### config.mk
export PLATFORM = ihp-sg13g2
export DESIGN_NAME = main_memory_initiator_flat
export DESIGN_NICKNAME = d
export VERILOG_FILES = /design/src/rtl/main_memory_pkg.sv /design/src/rtl/main_memory_initiator_if.sv /design/src/rtl/mm_timeout_counter.sv /design/src/rtl/main_memory_initiator.sv /design/src/flat_wrapper.sv
export SDC_FILE = /design/constraint.sdc
export NUM_CORES = 1
export LEC_CHECK = 0
export BUFFER_PORTS_ARGS = -buffer_cell sg13g2_buf_2
export CORE_MARGIN = 17
export CORE_UTILIZATION = 52
export CTS_CLUSTER_DIAMETER = 50
export DETAILED_ROUTE_END_ITERATION = 10
export GPL_ROUTABILITY_DRIVEN = 0
export MAX_ROUTING_LAYER = Metal4
export PLACE_DENSITY = 0.87
export SETUP_SLACK_MARGIN = 0.5
export SLEW_MARGIN = 20
export SYNTH_ARGS = -nofsm -noshare
export SYNTH_HDL_FRONTEND = slang
export SYNTH_SLANG_ARGS = --single-unit
### constraint.sdc
create_clock -name MAIN_MEMORY_INITIATOR_CLOCK_50 -period 1.7 [get_ports MAIN_MEMORY_INITIATOR_CLOCK_50]
set_clock_uncertainty 0.2 [all_clocks]
set_input_delay 0.17 -clock MAIN_MEMORY_INITIATOR_CLOCK_50 [delete_from_list [all_inputs] [get_ports MAIN_MEMORY_INITIATOR_CLOCK_50]]
set_output_delay 0.17 -clock MAIN_MEMORY_INITIATOR_CLOCK_50 [all_outputs]
set_load 0.01 [all_outputs]
### src/rtl/main_memory_pkg.sv
// Shared definitions for the main-memory initiator.
//  - DATAWIDTH_BUS : default width of the address / write-data / read-data buses
//  - mm_state_e    : initiator FSM states (IDLE, WAIT_ACK, RELEASE)
//  - mm_op_e       : request operation encoding (0 = read, 1 = write)
//  - op_strobes()  : maps an operation onto the {RD, WRMain} strobe pair
package main_memory_pkg;

  localparam int DATAWIDTH_BUS = 32;

  typedef enum logic [1:0] {
    ST_IDLE     = 2'd0,
    ST_WAIT_ACK = 2'd1,
    ST_RELEASE  = 2'd2
  } mm_state_e;

  typedef enum logic {
    OP_READ  = 1'b0,
    OP_WRITE = 1'b1
  } mm_op_e;

  // Returns {rd, wr_main}; exactly one strobe is set so both can never be high together.
  function automatic logic [1:0] op_strobes(input mm_op_e op);
    logic [1:0] strobes;
    case (op)
      OP_READ:  strobes = 2'b10;
      OP_WRITE: strobes = 2'b01;
      default:  strobes = 2'b00;
    endcase
    return strobes;
  endfunction

endpackage

### src/rtl/main_memory_initiator_if.sv
// Request + memory-bus bundle of the main-memory initiator.
//  Request side : req, wr, addr, wdata in; busy, done, err, rdata out
//  Memory side  : a, b, rd, wr_main out; ack, data_in in
//  master modport = the initiator, slave modport = requester plus memory.
interface main_memory_initiator_if #(
  parameter int DW = main_memory_pkg::DATAWIDTH_BUS
) ();

  logic          req;
  logic          wr;
  logic [DW-1:0] addr;
  logic [DW-1:0] wdata;
  logic          busy;
  logic          done;
  logic          err;
  logic [DW-1:0] rdata;
  logic [DW-1:0] a;
  logic [DW-1:0] b;
  logic          rd;
  logic          wr_main;
  logic          ack;
  logic [DW-1:0] data_in;

  modport master (
    input  req, wr, addr, wdata, ack, data_in,
    output busy, done, err, rdata, a, b, rd, wr_main
  );

  modport slave (
    output req, wr, addr, wdata, ack, data_in,
    input  busy, done, err, rdata, a, b, rd, wr_main
  );

endinterface

### src/rtl/mm_timeout_counter.sv
// Cycle counter bounding how long the initiator waits for ACK.
//  clk, rst_n : clock and asynchronous active-low reset
//  clr        : synchronous clear (wins over en)
//  en         : count one cycle
//  tc         : count has reached TIMEOUT_CYCLES-1; never set when TIMEOUT_CYCLES == 0
module mm_timeout_counter #(
  parameter int TIMEOUT_CYCLES = 255,
  parameter int TOCNT_WIDTH    = 8
) (
  input  logic clk,
  input  logic rst_n,
  input  logic clr,
  input  logic en,
  output logic tc
);

  localparam logic [TOCNT_WIDTH-1:0] TC_VALUE =
    (TIMEOUT_CYCLES == 0) ? '0 : TOCNT_WIDTH'(TIMEOUT_CYCLES - 1);

  logic [TOCNT_WIDTH-1:0] cnt_r;

  // Counter register: cleared outside WAIT_ACK, advances while ACK is awaited.
  always_ff @(posedge clk or negedge rst_n) begin
    if (!rst_n) begin
      cnt_r <= '0;
    end else if (clr) begin
      cnt_r <= '0;
    end else if (en) begin
      cnt_r <= cnt_r + TOCNT_WIDTH'(1);
    end else begin
      cnt_r <= cnt_r;
    end
  end

  assign tc = (TIMEOUT_CYCLES != 0) && (cnt_r == TC_VALUE);

endmodule

### src/rtl/main_memory_initiator.sv
// Bus master for the main-memory RD/WRMain/ACK 4-phase handshake.
//  MAIN_MEMORY_INITIATOR_CLOCK_50      : system clock, rising edge
//  MAIN_MEMORY_INITIATOR_ResetInLow_In : asynchronous reset, active low
//  bus (master modport):
//    req/wr/addr/wdata in       - one request at a time, sampled only when idle
//    busy                       - (state != IDLE) | ack, combinational
//    done/err                   - one-cycle completion pulse / timeout flag
//    rdata                      - last successfully read word, held
//    a/b/rd/wr_main out, ack/data_in in - memory side
module main_memory_initiator
  import main_memory_pkg::*;
#(
  parameter int DATAWIDTH_BUS  = main_memory_pkg::DATAWIDTH_BUS,
  parameter int TIMEOUT_CYCLES = 255,
  parameter int TOCNT_WIDTH    = 8
) (
  input logic                      MAIN_MEMORY_INITIATOR_CLOCK_50,
  input logic                      MAIN_MEMORY_INITIATOR_ResetInLow_In,
  main_memory_initiator_if.master  bus
);

  mm_state_e                state_r;
  logic [DATAWIDTH_BUS-1:0] a_r;
  logic [DATAWIDTH_BUS-1:0] b_r;
  logic [DATAWIDTH_BUS-1:0] rdata_r;
  logic                     rd_r;
  logic                     wr_main_r;
  logic                     done_r;
  logic                     err_r;
  logic                     to_clr_s;
  logic                     to_en_s;
  logic                     to_tc_s;

  // The counter sits at zero outside WAIT_ACK so each wait starts from a clean count.
  assign to_clr_s = (state_r != ST_WAIT_ACK);
  assign to_en_s  = (state_r == ST_WAIT_ACK) && !bus.ack;

  mm_timeout_counter #(
    .TIMEOUT_CYCLES (TIMEOUT_CYCLES),
    .TOCNT_WIDTH    (TOCNT_WIDTH)
  ) u_timeout (
    .clk   (MAIN_MEMORY_INITIATOR_CLOCK_50),
    .rst_n (MAIN_MEMORY_INITIATOR_ResetInLow_In),
    .clr   (to_clr_s),
    .en    (to_en_s),
    .tc    (to_tc_s)
  );

  // Handshake FSM with all bus and status registers.
  always_ff @(posedge MAIN_MEMORY_INITIATOR_CLOCK_50 or negedge MAIN_MEMORY_INITIATOR_ResetInLow_In) begin
    if (!MAIN_MEMORY_INITIATOR_ResetInLow_In) begin
      state_r   <= ST_IDLE;
      a_r       <= '0;
      b_r       <= '0;
      rdata_r   <= '0;
      rd_r      <= 1'b0;
      wr_main_r <= 1'b0;
      done_r    <= 1'b0;
      err_r     <= 1'b0;
    end else begin
      done_r <= 1'b0;
      err_r  <= 1'b0;
      case (state_r)
        ST_IDLE: begin
          // A request while ACK is still high (late ACK after a timeout) is dropped.
          if (bus.req && !bus.ack) begin
            a_r                  <= bus.addr;
            b_r                  <= bus.wdata;
            {rd_r, wr_main_r}    <= op_strobes(mm_op_e'(bus.wr));
            state_r              <= ST_WAIT_ACK;
          end
        end
        ST_WAIT_ACK: begin
          // ACK is checked first so it wins over a timeout in the same cycle.
          if (bus.ack) begin
            if (rd_r) begin
              rdata_r <= bus.data_in;
            end
            rd_r      <= 1'b0;
            wr_main_r <= 1'b0;
            done_r    <= 1'b1;
            state_r   <= ST_RELEASE;
          end else if (to_tc_s) begin
            rd_r      <= 1'b0;
            wr_main_r <= 1'b0;
            done_r    <= 1'b1;
            err_r     <= 1'b1;
            state_r   <= ST_IDLE;
          end
        end
        ST_RELEASE: begin
          if (!bus.ack) begin
            state_r <= ST_IDLE;
          end
        end
        default: begin
          rd_r      <= 1'b0;
          wr_main_r <= 1'b0;
          state_r   <= ST_IDLE;
        end
      endcase
    end
  end

  assign bus.busy    = (state_r != ST_IDLE) | bus.ack;
  assign bus.done    = done_r;
  assign bus.err     = err_r;
  assign bus.rdata   = rdata_r;
  assign bus.a       = a_r;
  assign bus.b       = b_r;
  assign bus.rd      = rd_r;
  assign bus.wr_main = wr_main_r;

endmodule
### src/flat_wrapper.sv
// flat-port wrapper written by rule: the top's interface ports become plain ports
module main_memory_initiator_flat import main_memory_pkg::*;
#(
  parameter int DATAWIDTH_BUS  = main_memory_pkg::DATAWIDTH_BUS,
  parameter int TIMEOUT_CYCLES = 255,
  parameter int TOCNT_WIDTH    = 8
)
  (MAIN_MEMORY_INITIATOR_CLOCK_50, MAIN_MEMORY_INITIATOR_ResetInLow_In, bus_req, bus_wr, bus_addr, bus_wdata, bus_ack, bus_data_in, bus_busy, bus_done, bus_err, bus_rdata, bus_a, bus_b, bus_rd, bus_wr_main);
  main_memory_initiator_if bus_i ();
  input logic MAIN_MEMORY_INITIATOR_CLOCK_50;
  input logic MAIN_MEMORY_INITIATOR_ResetInLow_In;
  input wire logic [$bits(bus_i.req)-1:0] bus_req;
  input wire logic [$bits(bus_i.wr)-1:0] bus_wr;
  input wire logic [$bits(bus_i.addr)-1:0] bus_addr;
  input wire logic [$bits(bus_i.wdata)-1:0] bus_wdata;
  input wire logic [$bits(bus_i.ack)-1:0] bus_ack;
  input wire logic [$bits(bus_i.data_in)-1:0] bus_data_in;
  output wire logic [$bits(bus_i.busy)-1:0] bus_busy;
  output wire logic [$bits(bus_i.done)-1:0] bus_done;
  output wire logic [$bits(bus_i.err)-1:0] bus_err;
  output wire logic [$bits(bus_i.rdata)-1:0] bus_rdata;
  output wire logic [$bits(bus_i.a)-1:0] bus_a;
  output wire logic [$bits(bus_i.b)-1:0] bus_b;
  output wire logic [$bits(bus_i.rd)-1:0] bus_rd;
  output wire logic [$bits(bus_i.wr_main)-1:0] bus_wr_main;
  assign bus_i.req = bus_req;
  assign bus_i.wr = bus_wr;
  assign bus_i.addr = bus_addr;
  assign bus_i.wdata = bus_wdata;
  assign bus_i.ack = bus_ack;
  assign bus_i.data_in = bus_data_in;
  assign bus_busy = bus_i.busy;
  assign bus_done = bus_i.done;
  assign bus_err = bus_i.err;
  assign bus_rdata = bus_i.rdata;
  assign bus_a = bus_i.a;
  assign bus_b = bus_i.b;
  assign bus_rd = bus_i.rd;
  assign bus_wr_main = bus_i.wr_main;
  main_memory_initiator #(.DATAWIDTH_BUS(DATAWIDTH_BUS), .TIMEOUT_CYCLES(TIMEOUT_CYCLES), .TOCNT_WIDTH(TOCNT_WIDTH)) u_core (.MAIN_MEMORY_INITIATOR_CLOCK_50(MAIN_MEMORY_INITIATOR_CLOCK_50), .MAIN_MEMORY_INITIATOR_ResetInLow_In(MAIN_MEMORY_INITIATOR_ResetInLow_In), .bus(bus_i));
endmodule
==> flow_metrics.tcl, run 1 <==
set metrics [dict create \
    hp-class "primary input to flip-flop" \
    drive_above_1_share_pct 40.7 \
    dieArea_um2 24600 \
    grt_max_degree 17 \
    multi_input_area_um2 2270 \
    num_vias 3648 \
    grt_pass1_vias 3966 \
    setup.worst_path.end_class "output pin" \
    io_buffer_count 201 \
    setup_violations 0 \
    worst-path-max-fanout 3 \
    required_ns 1.33 \
    internal_power_w 0.00655 \
    netlist.area_leader.share_pct 68.8 \
    fin_cells 637 \
    final_max_slew_viol_count 0 \
    nWellTaps 0 \
    synthCells 273 \
    pwr-share-seq_pct 60.1 \
    wl_per_cell_um 35.7 \
    final_cell_mix "buf_2 (211), dfrbpq_1 (104), dlygate4sd3_1 (102)" \
    nFillCells 367 \
    power_switching_share_pct 21.6 \
    avgSynthCellArea_um2 28.7 \
    max_slew_margin_pct 90.4 \
    max_freq_mhz 816 \
    clkLatencyLatePin_ns 0.34 \
    yosys.area.top_type "dfrbpq_1" \
    die_width_um 157 \
    rsz0062_at_grt "yes" \
    ys_types 26 \
    dr.pass1.iters 4 \
    clkPwrFrac_pct 15.8 \
    critPathLaunchType "flip-flop" \
    comb_power_share_pct 24.1 \
    placed_area_um2 9770 \
    ys_seq_area_share_pct 68.8 \
    grt_pass1_wl_um 31300 \
    grt.overflow.total 0 \
    cts.clk_slew.worst_paths_ns 0.04 \
    dp.cells 500 \
    place_hpwl_um 13900 \
    whs_ns -0.0103 \
    cts_root_buf "buf_4" \
    postRouteAntennaNets 0 \
    finalPower_w 0.00835 \
    cts_tree "done" \
    totalWireLength_um 22700 \
    finalHoldViolCount 1 \
    period_share_pct 72.1 \
    antenna_found_initial 0 \
    gr-usage-all-layers_pct 16.1 \
    p_switching_w 0.00180 \
    numCtsBuffers 17 \
    seqCellArea_um2 5400 \
    cts_buffer_depth 2 \
    cap_violations 0 \
    via_per_inst 5.73 \
    ys_ff_latch 110 \
    synthesis.nets 374 \
    boundaryPins 202 \
    yosys-top-cells-area "dfrbpq_1 (69%), mux2_1 (22%), buf_4 (1.1%)" \
    worstSetupPathType "flip-flop to output pin" \
    areaGrowthSynthToFinish_pct 57.0 \
    critPathArrivalTime_ns 0.86 \
    nets 738 \
    yosysWarnings 1 \
    clkSinkCount 110 \
    drt_iter0_drc 219 \
    tightest_slew_ns 0.240 \
    core-area_um2 14300 \
    drv_fanout 1 \
    rows 31 \
    power.density_nw_per_um2 680 \
    synth.cell_area_um2 7830 \
    status "finished, violations left" \
    final_common_cell "buf_2" \
    p_leak_nw 279 \
    fin_setup_tns_ns 0 \
    initial_core_util_pct 54.6 \
    period_needed_ns 1.23 \
    die_h_um 157 \
    vdd_drop_max_uv 11000 \
    final_area_um2 12300 \
    antenna_cells 0 \
    drc 0 \
    cts_htree_levels 4 \
    violations "negative hold slack, max-fanout violations" \
]
-- cells in the mapped netlist --
library cell / n
nor2_2: 1
xor2_1: 2
dfrbpq_1: 110
a22oi_1: 1
nand3b_1: 1
xnor2_1: 5
nand3_1: 1
and2_1: 1
buf_4: 6
nor2b_1: 1
nor3_2: 1
nor4_1: 2
nor3_1: 4
o21ai_1: 3
a21o_1: 1
or2_1: 1
buf_1: 1
a21oi_1: 3
nand2b_1: 5
nor2_1: 10
inv_1: 6
nand4_1: 2
buf_8: 3
mux2_1: 96
nand2_1: 5
buf_2: 1
-- through the flow --
| stage | setup WS, ns | util (%) |
|---|---|---|
| after floorplan | 0.525 | - |
| after global placement | 0.298 | 68.1 |
| after detailed placement | 0.218 | 68.1 |
| after CTS | 0.489 | 83.5 |
| after global routing | 0.408 | 85.7 |
| final | 0.474 | 85.7 |
-- what timing repair did --
action | in CTS | in global routing
setup endpoints to repair | 94 | 92
hold endpoints to repair | 107 | 0
hold buffers | 102 | 0
pin swaps | 2 | 7
gates resized for setup | 18 | 40
setup buffers | 10 | 6
-- cell families after synthesis --
family	after synthesis	share of synthesized area, %
AO/OA/AOI/OAI	8	0.996
XOR/XNOR	7	1.30
buffers and inverters	17	2.64
flip-flops	110	68.8
multiplexers	96	22.3
AND/OR/NAND/NOR	35	3.96
-- power by group through the flow --
stage / Combinational (W) / Clock [W] / Sequential (W)
after floorplan: 0.000599 / 0 / 0.00511
after CTS: 0.00188 / 0.00132 / 0.00497
final: 0.00201 / 0.00132 / 0.00502
after global routing: 0.00213 / 0.00143 / 0.00508
after global placement: 0.00166 / 0 / 0.00497
after detailed placement: 0.00170 / 0 / 0.00499
-- routing by layer --
layer	wire length [um]	track usage [%]	share of wire [%]
Metal4	1020	1.25	4.5
Metal3	8080	14.7	36
Metal2	13600	32.8	60
Metal5	0	-	0
-- final timing paths --
path | start | end | slack [ns] | cells after the start
worst min register to register | u_core.bus.rdata[17] | u_core.bus.rdata[17] | 0.12 | 1
worst min-delay path | bus_req | u_core.state_r[0] | -0.01 | 4
worst max-delay path | u_core.state_r[1] | bus_busy | 0.47 | 4
max in group asynchronous | MAIN_MEMORY_INITIATOR_ResetInLow_In | u_core.bus.a[11] | 0.49 | 4
worst max register to register | u_core.u_timeout.cnt_r[3] | u_core.bus.done | 0.48 | 5
min in group asynchronous | MAIN_MEMORY_INITIATOR_ResetInLow_In | u_core.bus.a[25] | 0.37 | 3
-- critical path, stage by stage (launching register included) --
cell      delay [ns]
dfrbpq_2        0.19
nor2_2          0.07
buf_2           0.10
nand2b_1        0.07
buf_2           0.10
-- registers in the layout, summed over array words and instances, names as in the netlist --
name / cells
u_core.bus.b: 32
u_core.bus.wr_main: 1
u_core.bus.err: 1
u_core.state_r: 2
u_core.bus.a: 32
u_core.bus.rd: 1
u_core.u_timeout.cnt_r: 8
u_core.bus.rdata: 32
u_core.bus.done: 1
-- area by class of cell --
class                      count  share of cell area, %
clock buffer                  17                   3.19
inverter                       6                  0.281
timing repair buffer         356                   34.0
clock inverter                 2                 0.0886
sequential                   110                   44.0
multi-input combinational    146                   18.5
No activity file was read; power rests on OpenSTA's default activity.
==> run 2: changes to the inputs <==
CORE_UTILIZATION = 48   (was 52)
PLACE_DENSITY = 0.81   (was 0.87)
clock period = 1.22 ns   (was 1.7 ns; I/O delays follow)
==> run 2 against run 1 <==
  * The flow finishes with violations (negative hold slack, max-fanout violations, negative setup slack)
  * Non-clock buffer count increased by 141
  * Clock power increased by 62%
  * First-iteration DRC count increased by 150%
  * Global-route usage increased by 1.9 points
  * Cell count increased by 24%
  * Count of clock-buffer cells in the layout increased by 13
  * Via count increased by 37%
  * Sequential share of layout area decreased by 7.3 points
  * Critical endpoint is now u_core.bus.b[20]
==> flow_metrics.tcl, run 2 (synthesis results as in run 1) <==
set metrics [dict create \
    rsz0062_at_grt "yes" \
    worst-path-max-fanout 8 \
    worstSetupPathType "flip-flop to flip-flop" \
    r2r_slack_ns -0.09 \
    whs_ns -0.0705 \
    setup.worst_path.end_class "flip-flop" \
    cts_root_buf "buf_4" \
    totalWireLength_um 33200 \
    period_share_pct 107 \
    grt_pass1_vias 4413 \
    final_max_slew_viol_count 0 \
    wl_per_cell_um 41.9 \
    rows 33 \
    via_per_inst 6.31 \
    critPathLaunchType "flip-flop" \
    io_buffer_count 201 \
    boundaryPins 202 \
    grt_max_degree 17 \
    drive_above_1_share_pct 47.0 \
    vdd_drop_max_uv 20400 \
    die_h_um 162 \
    cts_htree_levels 4 \
    hp-class "primary input to flip-flop" \
    cts_tree "done" \
    max_slew_margin_pct 89.3 \
    initial_core_util_pct 49.3 \
    place_ws_ns -0.0198 \
    cap_violations 0 \
    num_vias 4992 \
    dieArea_um2 26100 \
    cts_buffer_depth 2 \
    final_common_cell "buf_1" \
    final_cell_mix "buf_1 (161), buf_2 (155), buf_8 (100)" \
    critPathArrivalTime_ns 1.32 \
    antenna_cells 0 \
    status "finished, violations left" \
    die_width_um 162 \
    areaGrowthSynthToFinish_pct 92.6 \
    grt.overflow.total 0 \
    dp.cells 507 \
    fin_util_pct 95.0 \
    dr.pass1.iters 5 \
    violations "negative hold slack, max-fanout violations, negative setup slack" \
    period_needed_ns 1.31 \
    required_ns 1.23 \
    max_freq_mhz 763 \
    postRouteAntennaNets 0 \
    drt_iter0_drc 546 \
    clkSinkCount 110 \
    place_hpwl_um 13800 \
    clkLatencyLatePin_ns 0.34 \
    cts_hold_buf 97 \
    nWellTaps 0 \
    worst_slack_ns -0.0900 \
    cts.clk_slew.worst_paths_ns 0.04 \
    p_leak_nw 282 \
    antenna_found_initial 0 \
    nets 879 \
    fin_cells 791 \
    setup_violations 75 \
    tightest_slew_ns 0.267 \
    finalHoldViolCount 7 \
    nFillCells 229 \
    numCtsBuffers 17 \
    gr-usage-all-layers_pct 18.0 \
    core-area_um2 15900 \
    power.density_nw_per_um2 967 \
    grt_pass1_wl_um 36900 \
    drv_fanout 1 \
    drc 0 \
]
-- run 2: cell count changes in the layout (fill, tap and decap cells not counted), sizes merged --
cell / change
dlygate4sd3: -6
buf: +160
-- run 2: area by class of cell --
class | count | area (um^2) | area share [%]
Clock buffer | 30 | 486 | 3.23
Clock inverter | 2 | 10.9 | 0.0722
Inverter | 6 | 34.5 | 0.229
Multi-Input combinational cell | 146 | 2350 | 15.6
Sequential cell | 110 | 5530 | 36.7
Timing Repair Buffer | 497 | 6660 | 44.2
-- run 2: final timing paths --
check | depth (start not counted) | from | to
setup / recovery | 6 | u_core.state_r[1] | u_core.bus.b[20]
min in group asynchronous | 2 | MAIN_MEMORY_INITIATOR_ResetInLow_In | u_core.bus.a[22]
hold reg to reg | 1 | u_core.bus.b[14] | u_core.bus.b[14]
max in group asynchronous | 4 | MAIN_MEMORY_INITIATOR_ResetInLow_In | u_core.bus.b[6]
setup reg to reg | 6 | u_core.state_r[1] | u_core.bus.b[20]
hold / removal | 4 | bus_req | u_core.bus.rd
-- run 2: worst max-delay path, cell delays in order (launching register included) --
cell and delay [ns]:
dfrbpq_2 0.20, nor2_2 0.11, nand3b_1 0.20, buf_8 0.15
buf_16 0.09, buf_16 0.08, mux2_1 0.16
-- run 2: stage by stage --
| stage | cell area (um^2) | hold WS (ns) | TNS (ns) | power, W |
|---|---|---|---|---|
| after detailed placement | 10000 | 0.109 | -0.125 | 0.00940 |
| after global placement | 10000 | 0.107 | 0 | 0.00931 |
| after CTS | 13500 | -0.102 | -0.0222 | 0.0124 |
| after global routing | 15100 | -0.0596 | -7.45 | 0.0150 |
| after floorplan | 8040 | 0.0190 | 0 | 0.00802 |
| final | 15100 | -0.0705 | -3.45 | 0.0146 |
-- run 2: where the power goes --
group,internal (W),switching (W)
Combinational,0.00324,0.00182
Sequential,0.00667,0.000718
Clock,0.00112,0.00102
Total,0.0110,0.00356
-- run 2: timing repair --
item | 4_1_cts | 5_1_grt
pin swaps | 12 | 16
setup endpoints to repair | 211 | 251
gates resized for setup | 77 | 146
hold endpoints to repair | 118 | 16
setup buffers | 97 | 58
-- run 2: layer usage --
metal   global-route usage, %  up-vias  share of wire, %  wire (um)
Metal1                      -     2068                 -          -
Metal2                   37.6     2540                54      18000
Metal3                   16.1      384                34      11400
Metal4                  0.824        0                11       3710
Metal5                      -        -                 0          0
